File: src/rtl/tx9_link_pkg.sv
// Shared types, widths and symbol helpers for the 9-lane 40:10 LVDS
// transmit link sequencer.
package tx9_link_pkg;

  typedef enum logic [1:0] {
    ST_PLL_RST   = 2'd0,
    ST_WAIT_LOCK = 2'd1,
    ST_TRAIN     = 2'd2,
    ST_RUN       = 2'd3
  } state_e;

  localparam int NLANES = 9;
  localparam int LANE_W = 40;
  localparam int SYM_W  = 10;
  localparam int NPHASE = 4;
  localparam int WORD_W = NLANES * LANE_W;

  localparam logic [SYM_W-1:0] TRAIN_PAT_DEF = 10'h3E0;
  localparam logic [SYM_W-1:0] IDLE_PAT_DEF  = 10'h155;

  function automatic logic [WORD_W-1:0] rep_sym(
    input logic [SYM_W-1:0] s
  );
    return {(WORD_W/SYM_W){s}};
  endfunction

endpackage

File: src/rtl/tx9_lock_mon.sv
// PLL lock synchronizer and stability qualifier for the tx9 link.
// Qualified once the synced lock has been high LOCK_STABLE cycles in a row.
module tx9_lock_mon #(
  parameter int LOCK_STABLE = 256
) (
  input  logic I_clk,
  input  logic I_rst_n,
  input  logic I_lock,
  output logic O_synced,
  output logic O_qualified
);

  localparam int CW = $clog2(LOCK_STABLE + 1);
  localparam logic [CW-1:0] CMAX = CW'(LOCK_STABLE);

  logic [1:0]    sync_q, sync_d;
  logic [CW-1:0] cnt_q, cnt_d;

  always_comb begin
    sync_d = {sync_q[0], I_lock};
    cnt_d  = '0;
    // cnt_d counts the current synced-high cycle as well
    if (sync_q[1]) begin
      cnt_d = (cnt_q == CMAX) ? cnt_q : cnt_q + 1'b1;
    end
  end

  always_ff @(posedge I_clk or negedge I_rst_n) begin
    if (!I_rst_n) begin
      sync_q <= '0;
      cnt_q  <= '0;
    end else begin
      sync_q <= sync_d;
      cnt_q  <= cnt_d;
    end
  end

  assign O_synced    = sync_q[1];
  assign O_qualified = (cnt_d == CMAX);

endmodule

File: src/rtl/tx9_link_seq.sv
// Link sequencer: PLL reset, lock wait, training and 360-bit word
// streaming to the 9-lane 40:10 mux/serializer wrapper.
module tx9_link_seq
  import tx9_link_pkg::*;
#(
  parameter int               PLL_RST_CYC  = 16,
  parameter int               LOCK_STABLE  = 256,
  parameter int               LOCK_TIMEOUT = 65535,
  parameter int               TRAIN_WORDS  = 64,
  parameter logic [SYM_W-1:0] TRAIN_PAT    = TRAIN_PAT_DEF,
  parameter logic [SYM_W-1:0] IDLE_PAT     = IDLE_PAT_DEF
) (
  input  logic              I_clk,
  input  logic              I_rst_n,
  input  logic              I_tx_locked,
  input  logic              I_valid,
  input  logic [WORD_W-1:0] I_data,
  input  logic              I_train_req,
  output logic              O_ready,
  output logic [WORD_W-1:0] O_word,
  output logic [1:0]        O_sel,
  output logic              O_pll_areset,
  output logic              O_link_up,
  output logic [15:0]       O_underrun_cnt,
  output logic [1:0]        O_state
);

  localparam logic [WORD_W-1:0] TRAIN_W = rep_sym(TRAIN_PAT);
  localparam logic [WORD_W-1:0] IDLE_W  = rep_sym(IDLE_PAT);
  // counters are 16 bits wide; parameters must stay within that range
  localparam logic [15:0] RST_LAST = 16'(PLL_RST_CYC - 1);
  localparam logic [15:0] TMO_LAST = 16'(LOCK_TIMEOUT - 1);
  localparam logic [15:0] TW_LAST  = 16'(TRAIN_WORDS - 1);

  state_e            state_q, state_d;
  logic [1:0]        sel_q, sel_d;
  logic [WORD_W-1:0] word_q, word_d;
  logic              link_up_q, link_up_d;
  logic [15:0]       und_q, und_d;
  logic [15:0]       rst_cnt_q, rst_cnt_d;
  logic [15:0]       tmo_q, tmo_d;
  logic [15:0]       wcnt_q, wcnt_d;
  logic              pend_q, pend_d;

  logic lock_sync;
  logic lock_qual;
  logic bnd;
  logic lost;
  logic hs;

  tx9_lock_mon #(
    .LOCK_STABLE (LOCK_STABLE)
  ) u_lock_mon (
    .I_clk       (I_clk),
    .I_rst_n     (I_rst_n),
    .I_lock      (I_tx_locked),
    .O_synced    (lock_sync),
    .O_qualified (lock_qual)
  );

  assign bnd     = (sel_q == 2'd3);
  assign O_ready = (state_q == ST_RUN) && bnd && !pend_q;
  assign hs      = I_valid && O_ready;
  assign lost    = ((state_q == ST_TRAIN) || (state_q == ST_RUN))
                   && !lock_sync;

  always_comb begin
    state_d   = state_q;
    sel_d     = sel_q;
    word_d    = word_q;
    link_up_d = link_up_q;
    und_d     = und_q;
    rst_cnt_d = rst_cnt_q;
    tmo_d     = tmo_q;
    wcnt_d    = wcnt_q;
    pend_d    = pend_q;
    if (lost) begin
      state_d   = ST_PLL_RST;
      sel_d     = 2'd0;
      word_d    = IDLE_W;
      link_up_d = 1'b0;
      rst_cnt_d = '0;
      pend_d    = 1'b0;
    end else begin
      unique case (state_q)
        ST_PLL_RST: begin
          sel_d     = 2'd0;
          word_d    = IDLE_W;
          link_up_d = 1'b0;
          pend_d    = 1'b0;
          rst_cnt_d = rst_cnt_q + 16'd1;
          if (rst_cnt_q == RST_LAST) begin
            state_d   = ST_WAIT_LOCK;
            rst_cnt_d = '0;
            tmo_d     = '0;
          end
        end
        ST_WAIT_LOCK: begin
          tmo_d = tmo_q + 16'd1;
          if (lock_qual) begin
            state_d = ST_TRAIN;
            sel_d   = 2'd0;
            wcnt_d  = '0;
            word_d  = TRAIN_W;
          end else if (tmo_q == TMO_LAST) begin
            state_d   = ST_PLL_RST;
            rst_cnt_d = '0;
          end
        end
        ST_TRAIN: begin
          sel_d = sel_q + 2'd1;
          if (bnd) begin
            wcnt_d = wcnt_q + 16'd1;
            if (wcnt_q == TW_LAST) begin
              state_d   = ST_RUN;
              link_up_d = 1'b1;
              word_d    = IDLE_W;
            end
          end
        end
        ST_RUN: begin
          sel_d = sel_q + 2'd1;
          if (I_train_req) pend_d = 1'b1;
          if (bnd) begin
            // a pending retrain leaves RUN at this boundary
            if (pend_q) begin
              state_d   = ST_TRAIN;
              wcnt_d    = '0;
              word_d    = TRAIN_W;
              pend_d    = 1'b0;
              link_up_d = 1'b0;
            end else if (hs) begin
              word_d = I_data;
            end else begin
              word_d = IDLE_W;
              if (und_q != 16'hFFFF) und_d = und_q + 16'd1;
            end
          end
        end
        default: state_d = ST_PLL_RST;
      endcase
    end
  end

  always_ff @(posedge I_clk or negedge I_rst_n) begin
    if (!I_rst_n) begin
      state_q   <= ST_PLL_RST;
      sel_q     <= 2'd0;
      word_q    <= IDLE_W;
      link_up_q <= 1'b0;
      und_q     <= '0;
      rst_cnt_q <= '0;
      tmo_q     <= '0;
      wcnt_q    <= '0;
      pend_q    <= 1'b0;
    end else begin
      state_q   <= state_d;
      sel_q     <= sel_d;
      word_q    <= word_d;
      link_up_q <= link_up_d;
      und_q     <= und_d;
      rst_cnt_q <= rst_cnt_d;
      tmo_q     <= tmo_d;
      wcnt_q    <= wcnt_d;
      pend_q    <= pend_d;
    end
  end

  assign O_word         = word_q;
  assign O_sel          = sel_q;
  assign O_pll_areset   = (state_q == ST_PLL_RST);
  assign O_link_up      = link_up_q;
  assign O_underrun_cnt = und_q;
  assign O_state        = state_q;

endmodule

File: config.mk
export PLATFORM = ihp-sg13g2
export DESIGN_NAME = tx9_link_seq
export DESIGN_NICKNAME = d
export VERILOG_FILES = /design/src/rtl/tx9_link_pkg.sv /design/src/rtl/tx9_lock_mon.sv /design/src/rtl/tx9_link_seq.sv
export SDC_FILE = /design/constraint.sdc
export NUM_CORES = 1
export LEC_CHECK = 0
export BUFFER_PORTS_ARGS = -buffer_cell sg13g2_buf_2
export CORE_ASPECT_RATIO = 0.5
export CORE_UTILIZATION = 55
export DETAILED_ROUTE_END_ITERATION = 10
export PLACE_DENSITY = 0.86
export SLEW_MARGIN = 20
export SYNTH_ARGS = -nofsm -noshare
export SYNTH_HDL_FRONTEND = slang
export SYNTH_SLANG_ARGS = --single-unit
File: constraint.sdc
create_clock -name I_clk -period 3.2 [get_ports I_clk]
set_clock_uncertainty 0.2 [all_clocks]
set_input_delay 0.48 -clock I_clk [delete_from_list [all_inputs] [get_ports I_clk]]
set_output_delay 0.48 -clock I_clk [all_outputs]
set_load 0.02 [all_outputs]
==> results of run 1 <==
[synth_stat cells, drive strengths merged (3+ instances only)]
| cell type | n | area [um^2] |
|---|---|---|
| a21o | 11 | 140 |
| a21oi | 248 | 2250 |
| a221oi | 4 | 58.1 |
| a22oi | 13 | 141 |
| and2 | 33 | 299 |
| and3 | 6 | 76.2 |
| and4 | 13 | 189 |
| buf | 238 | 3210 |
| dfrbpq | 441 | 21600 |
| inv | 398 | 2170 |
| mux2 | 7 | 127 |
| nand2 | 96 | 697 |
| nand2b | 86 | 780 |
| nand3 | 32 | 290 |
| nand3b | 5 | 63.5 |
| nand4 | 30 | 327 |
| nor2 | 30 | 221 |
| nor2b | 10 | 90.7 |
| nor3 | 15 | 151 |
| nor4 | 16 | 196 |
| o21ai | 617 | 5600 |
| or2 | 5 | 45.4 |
| or3 | 3 | 38.1 |
| xnor2 | 20 | 290 |
| xor2 | 5 | 72.6 |
[layout make-up]
class	count	area (um^2)	area share [%]
clock inverter	1	5.44	0.0113
inverter	398	2170	4.51
sequential	441	21600	44.9
clock buffer	66	2990	6.23
timing repair buffer	1065	9140	19.0
multi-input combinational	1307	12200	25.3
[registers in the layout, indices dropped and copies added (netlist names)]
register,count
O_link_up,1
u_lock_mon.sync_q,2
O_word,360
wcnt_q,16
O_state,2
O_underrun_cnt,16
rst_cnt_q,16
pend_q,1
tmo_q,16
O_sel,2
u_lock_mon.cnt_q,9
[worst min-delay path by stage]
stage / start / to / slack (ns) / depth (start not counted)
2_1_floorplan: u_lock_mon.sync_q[0] / u_lock_mon.sync_q[1] / -0.02 / 0
3_3_place_gp: u_lock_mon.sync_q[0] / u_lock_mon.sync_q[1] / 0.004 / 0
3_5_place_dp: u_lock_mon.sync_q[0] / u_lock_mon.sync_q[1] / 0.003 / 0
4_1_cts: u_lock_mon.sync_q[0] / u_lock_mon.sync_q[1] / 0.007 / 0
5_1_grt: u_lock_mon.sync_q[0] / u_lock_mon.sync_q[1] / 0.008 / 0
6_report: u_lock_mon.sync_q[0] / u_lock_mon.sync_q[1] / 0.005 / 0
[logic make-up after synthesis]
group,after synthesis,synth area share [%]
compound gates,893,20.9
buf+inv,636,13.7
flops,441,55.2
simple gates,382,8.92
xor+xnor,25,0.927
mux,7,0.324
[per-stage QoR]
step / area [um^2] / util [%] / hold slack, ns
finish: 48100 / 68.9 / 0.00498
global route: 48100 / 68.9 / 0.00782
CTS: 48100 / 68.9 / 0.00656
detailed placement: 45100 / 64.6 / 0.00325
global placement: 45100 / 64.6 / 0.00369
floorplan: 39200 / - / -0.0164
[routing by layer]
layer / track usage [%] / part of all wire [%] / routed length (um)
Metal5: 0.0330 / 0.097 / 106
Metal2: 39.9 / 54 / 59000
Metal4: 1.55 / 8.8 / 9610
Metal3: 19.4 / 37 / 40300
[power by group]
| part | internal [W] | switching (W) | total, W |
|---|---|---|---|
| registers | 0.00746 | 0.00000300 | 0.00746 |
| logic | 0.000150 | 0.000145 | 0.000296 |
| clock network | 0.00300 | 0.00162 | 0.00461 |
==> results.py, run 1 <==
metrics = {
    "cts": {
        "clk_pin_slew_ns": 0.03,
        "ctsResizeCount": 0,
        "cts_buffer_depth": 3,
        "cts_sinks": 441,
        "numCtsBuffers": 65,
        "h-tree-depth": 3,
        "insertion_delay_ns": 0.29,
        "cts-hold-fix-buffers": 0,
        "cts_tree": "done",
        "cts_setup_buffers": 0,
        "cts-root-buf": "buf_16",
    },
    "synth": {
        "synth.avg_cell_area_um2": 16.4,
        "synthFlopType": "dfrbpq_1",
        "ys_warn_count": 1,
        "syn_inst": 2384,
        "ys_seq_area_share_pct": 55.2,
        "synth_seq_cells": 441,
        "synth_area_mm2": 0.0392,
        "ys_types": 34,
        "syn_nets": 2749,
    },
    "route": {
        "drtIter0Drc": 1749,
        "drc": 0,
        "via_count": 21200,
        "drt_wl_total_mm": 109,
        "routedWlPerCell_um": 33.3,
        "first_pass_iters": 5,
        "via_per_inst": 6.46,
        "ant_nets": 0,
    },
    "global_route": {
        "track_usage_pct": 14.6,
        "antenna_found_initial": 0,
        "overflow": 0,
        "grt_pass1_wl_mm": 158,
        "first_global_vias": 20100,
        "grt_max_degree": 9,
    },
    "critical_path": {
        "rr_endpoint": "O_word[119]",
        "startpoint": "u_lock_mon.sync_q[1]",
        "cp-end-kind": "register",
        "crit_top_cell": "buf_1",
        "cp_top_family": "buffers and inverters",
        "cp_data_required_time_ns": 3.15,
        "rr_worst_depth": 11,
        "critPathBufInv": 6,
        "crit_arrival_ns": 2.51,
        "crit_chain": "buf_1 -> nor2b_1 -> and4_1 -> nor3_1 -> buf_1 -> buf_1 -> buf_1 -> buf_1 -> buf_1 -> o21ai_1 -> o21ai_1",
        "crit_path_end": "O_word[119]",
        "cpPeakStageDelay_ns": 0.44,
        "start_kind": "register",
        "path_class": "register to register",
        "r2r-start": "u_lock_mon.sync_q[1]",
        "crit_cells": 11,
        "r2r_setup_slack_ns": 0.64,
        "cpMaxStageDelayCell": "nor3_1",
        "critPathMaxFanout": 8,
    },
    "timing": {
        "period_needed_ns": 2.56,
        "max_freq_mhz": 391,
        "rsz0062_at_grt": "false",
        "finalSetupTns_ns": 0,
        "fin_ws_ns": 0.642,
        "drv_fanout": 0,
        "hold_viol_final": 0,
        "slew_headroom_pct": 78.1,
        "setup_viol": 0,
        "min_period_over_period_pct": 79.9,
        "worst_pin_slew_ns": 0.549,
        "drv_slew": 0,
    },
    "placed_design": {
        "placedCellCount": 3211,
        "dp_slack_ns": 0.673,
        "gp_congestion": 0.562,
        "port_buffers": 747,
        "hpwlAfterDp_mm": 87.0,
    },
    "finish": {
        "nets": 3643,
        "mostFrequentLayoutCell": "buf_2",
        "mostFrequentLayoutCells": "buf_2, o21ai_1, dfrbpq_1, inv_1, buf_1",
        "fillerInstances": 3153,
        "fin_cells": 3278,
        "drive_gt1_share_pct": 25.4,
        "diodes": 0,
        "syn_to_final_growth_pct": 22.8,
    },
    "die": {
        "tap_cells": 0,
        "core_area_mm2": 0.0698,
        "start_util_pct": 56.1,
        "die_area_mm2": 0.0922,
        "die_h_um": 224,
        "io_pins": 748,
        "die_w_um": 412,
        "row_count": 49,
    },
    "pwr": {
        "worst_ir_drop_vdd_v": 0.00535,
        "leakage_nw": 1720,
        "p_total_w": 0.0124,
        "power.density_mw_per_mm2": 257,
    },
    "outcome": {
        "outcome": "finished clean",
    },
    "flow_run": {
        "cap_violations": 0,
    },
    "hold_path": {
        "hp-class": "register to register",
    },
}
(Power assumes the default switching activity.)
==> run 2: changes to the inputs <==
Settings changed: CORE_UTILIZATION 55 to 52, PLACE_DENSITY 0.86 to 0.82.
Clock period 3.2 ns to 2.6 ns, I/O delays scaled along.
==> results.py, run 2 (synthesis gave the netlist of run 1 again) <==
metrics = {
    "outcome": {
        "outcome": "finished clean",
    },
    "pwr": {
        "seq_power_share_pct": 60.3,
        "internal-power_w": 0.0131,
        "p_comb_share_pct": 2.4,
        "clock_power_share_pct": 37.3,
        "leakage_nw": 1900,
        "power.density_mw_per_mm2": 315,
        "swShare_pct": 14.3,
        "p_switching_w": 0.00217,
        "p_total_w": 0.0152,
        "worst_ir_drop_vdd_v": 0.00564,
    },
    "timing": {
        "min_period_over_period_pct": 86.7,
        "slew_headroom_pct": 77.4,
        "fin_ws_ns": 0.347,
        "worst_pin_slew_ns": 0.566,
        "period_needed_ns": 2.25,
        "hold_viol_final": 0,
        "setup_viol": 0,
        "drv_fanout": 0,
        "finalSetupTns_ns": 0,
        "max_freq_mhz": 444,
        "drv_slew": 0,
        "rsz0062_at_grt": "false",
    },
    "die": {
        "row_count": 50,
        "io_pins": 748,
        "die_w_um": 423,
        "start_util_pct": 53.5,
        "core_area_mm2": 0.0732,
        "die_area_mm2": 0.0969,
        "die_h_um": 229,
        "tap_cells": 0,
    },
    "cts": {
        "clk_pin_slew_ns": 0.03,
        "cts_tree": "done",
        "cts_sinks": 441,
        "ctsResizeCount": 0,
        "cts-root-buf": "buf_16",
        "h-tree-depth": 3,
        "cts_buffer_depth": 3,
        "numCtsBuffers": 65,
        "insertion_delay_ns": 0.28,
    },
    "placed_design": {
        "placedCellCount": 3243,
        "dp_slack_ns": 0.323,
        "gp_congestion": 0.569,
        "port_buffers": 747,
        "hpwlAfterDp_mm": 88.9,
    },
    "global_route": {
        "track_usage_pct": 13.8,
        "overflow": 0,
        "grt_max_degree": 9,
        "first_global_vias": 20100,
        "grt_pass1_wl_mm": 156,
        "antenna_found_initial": 0,
    },
    "critical_path": {
        "critPathMaxFanout": 8,
        "path_class": "register to register",
        "cp-end-kind": "register",
        "start_kind": "register",
        "cp_data_required_time_ns": 2.54,
        "crit_arrival_ns": 2.19,
    },
    "route": {
        "routedWlPerCell_um": 33.0,
        "wl_metal4_mm": 8.19,
        "ant_nets": 0,
        "first_pass_iters": 5,
        "wl_metal2_mm": 60.1,
        "via_count": 21200,
        "wl_metal3_mm": 41.0,
        "drc": 0,
        "drtIter0Drc": 2033,
        "drt_wl_total_mm": 109,
        "via_per_inst": 6.40,
    },
    "finish": {
        "mostFrequentLayoutCells": "buf_2, o21ai_1, dfrbpq_1, inv_1, buf_1",
        "drive_gt1_share_pct": 25.2,
        "syn_to_final_growth_pct": 23.6,
        "diodes": 0,
        "multi_input_area_mm2": 0.0122,
        "nets": 3676,
        "largest_register_ffs": 360,
        "fin_cells": 3311,
        "regArea_mm2": 0.0216,
        "mostFrequentLayoutCell": "buf_2",
        "fillerInstances": 3453,
    },
    "flow_run": {
        "cap_violations": 0,
    },
    "hold_path": {
        "hp-class": "register to register",
    },
}
run 2: final cells by class:
class,count,area share [%]
Clock buffer,66,6.19
Clock inverter,1,0.0112
Inverter,398,4.48
Multi-Input combinational cell,1307,25.1
Sequential cell,441,44.6
Timing Repair Buffer,1098,19.5
run 2: path summary, 6_finish.rpt:
kind | start | end | slack (ns) | cells after the start
worst max register to register | O_state[0] | O_word[263] | 0.35 | 9
worst max-delay path | O_state[0] | O_word[263] | 0.35 | 9
max in group asynchronous | I_rst_n | O_word[297] | 1.23 | 4
min in group asynchronous | I_rst_n | O_word[255] | 0.27 | 2
worst min-delay path | u_lock_mon.sync_q[0] | u_lock_mon.sync_q[1] | 0.02 | 0
worst min register to register | u_lock_mon.sync_q[0] | u_lock_mon.sync_q[1] | 0.02 | 0
run 2: routing by layer:
metal | vias to the layer above | GRT usage [%] | part of all wire, %
Metal3 | 1044 | 18.8 | 37
Metal5 | - | 0 | 0.11
Metal4 | 14 | 1.24 | 7.5
Metal2 | 10100 | 37.3 | 55
Metal1 | 9988 | - | -
run 2: through the flow:
step / cell area, um^2 / utilization, % / hold WS (ns)
final: 48400 / 66.1 / 0.0156
after global routing: 48400 / 66.1 / 0.0203
after CTS: 48400 / 66.1 / 0.0104
after detailed placement: 45400 / 62.0 / 0.00788
after global placement: 45400 / 62.0 / 0.00806
after floorplan: 39200 / - / -0.0164
run 2: timing repair:
| item | in CTS | in global routing |
|---|---|---|
| hold endpoints to repair | 1 | 0 |
| hold buffers | 1 | 0 |
| setup buffers | 0 | 0 |
run 2: power groups by stage:
| stage | sequential, W | combinational (W) | clock (W) |
|---|---|---|---|
| after detailed placement | 0.00926 | 0.000357 | 0 |
| after global routing | 0.00918 | 0.000390 | 0.00593 |
| final | 0.00918 | 0.000363 | 0.00568 |
| after global placement | 0.00926 | 0.000352 | 0 |
| after floorplan | 0.00926 | 0.0000463 | 0 |
| after CTS | 0.00918 | 0.000361 | 0.00570 |
run 2: worst max-delay path, stage by stage, from the launching register on:
cell	delay (ns)
dfrbpq_1	0.25
buf_1	0.19
nand3_1	0.18
nor3_1	0.21
and2_1	0.36
buf_8	0.16
buf_1	0.19
buf_1	0.20
nand2_1	0.09
o21ai_1	0.06
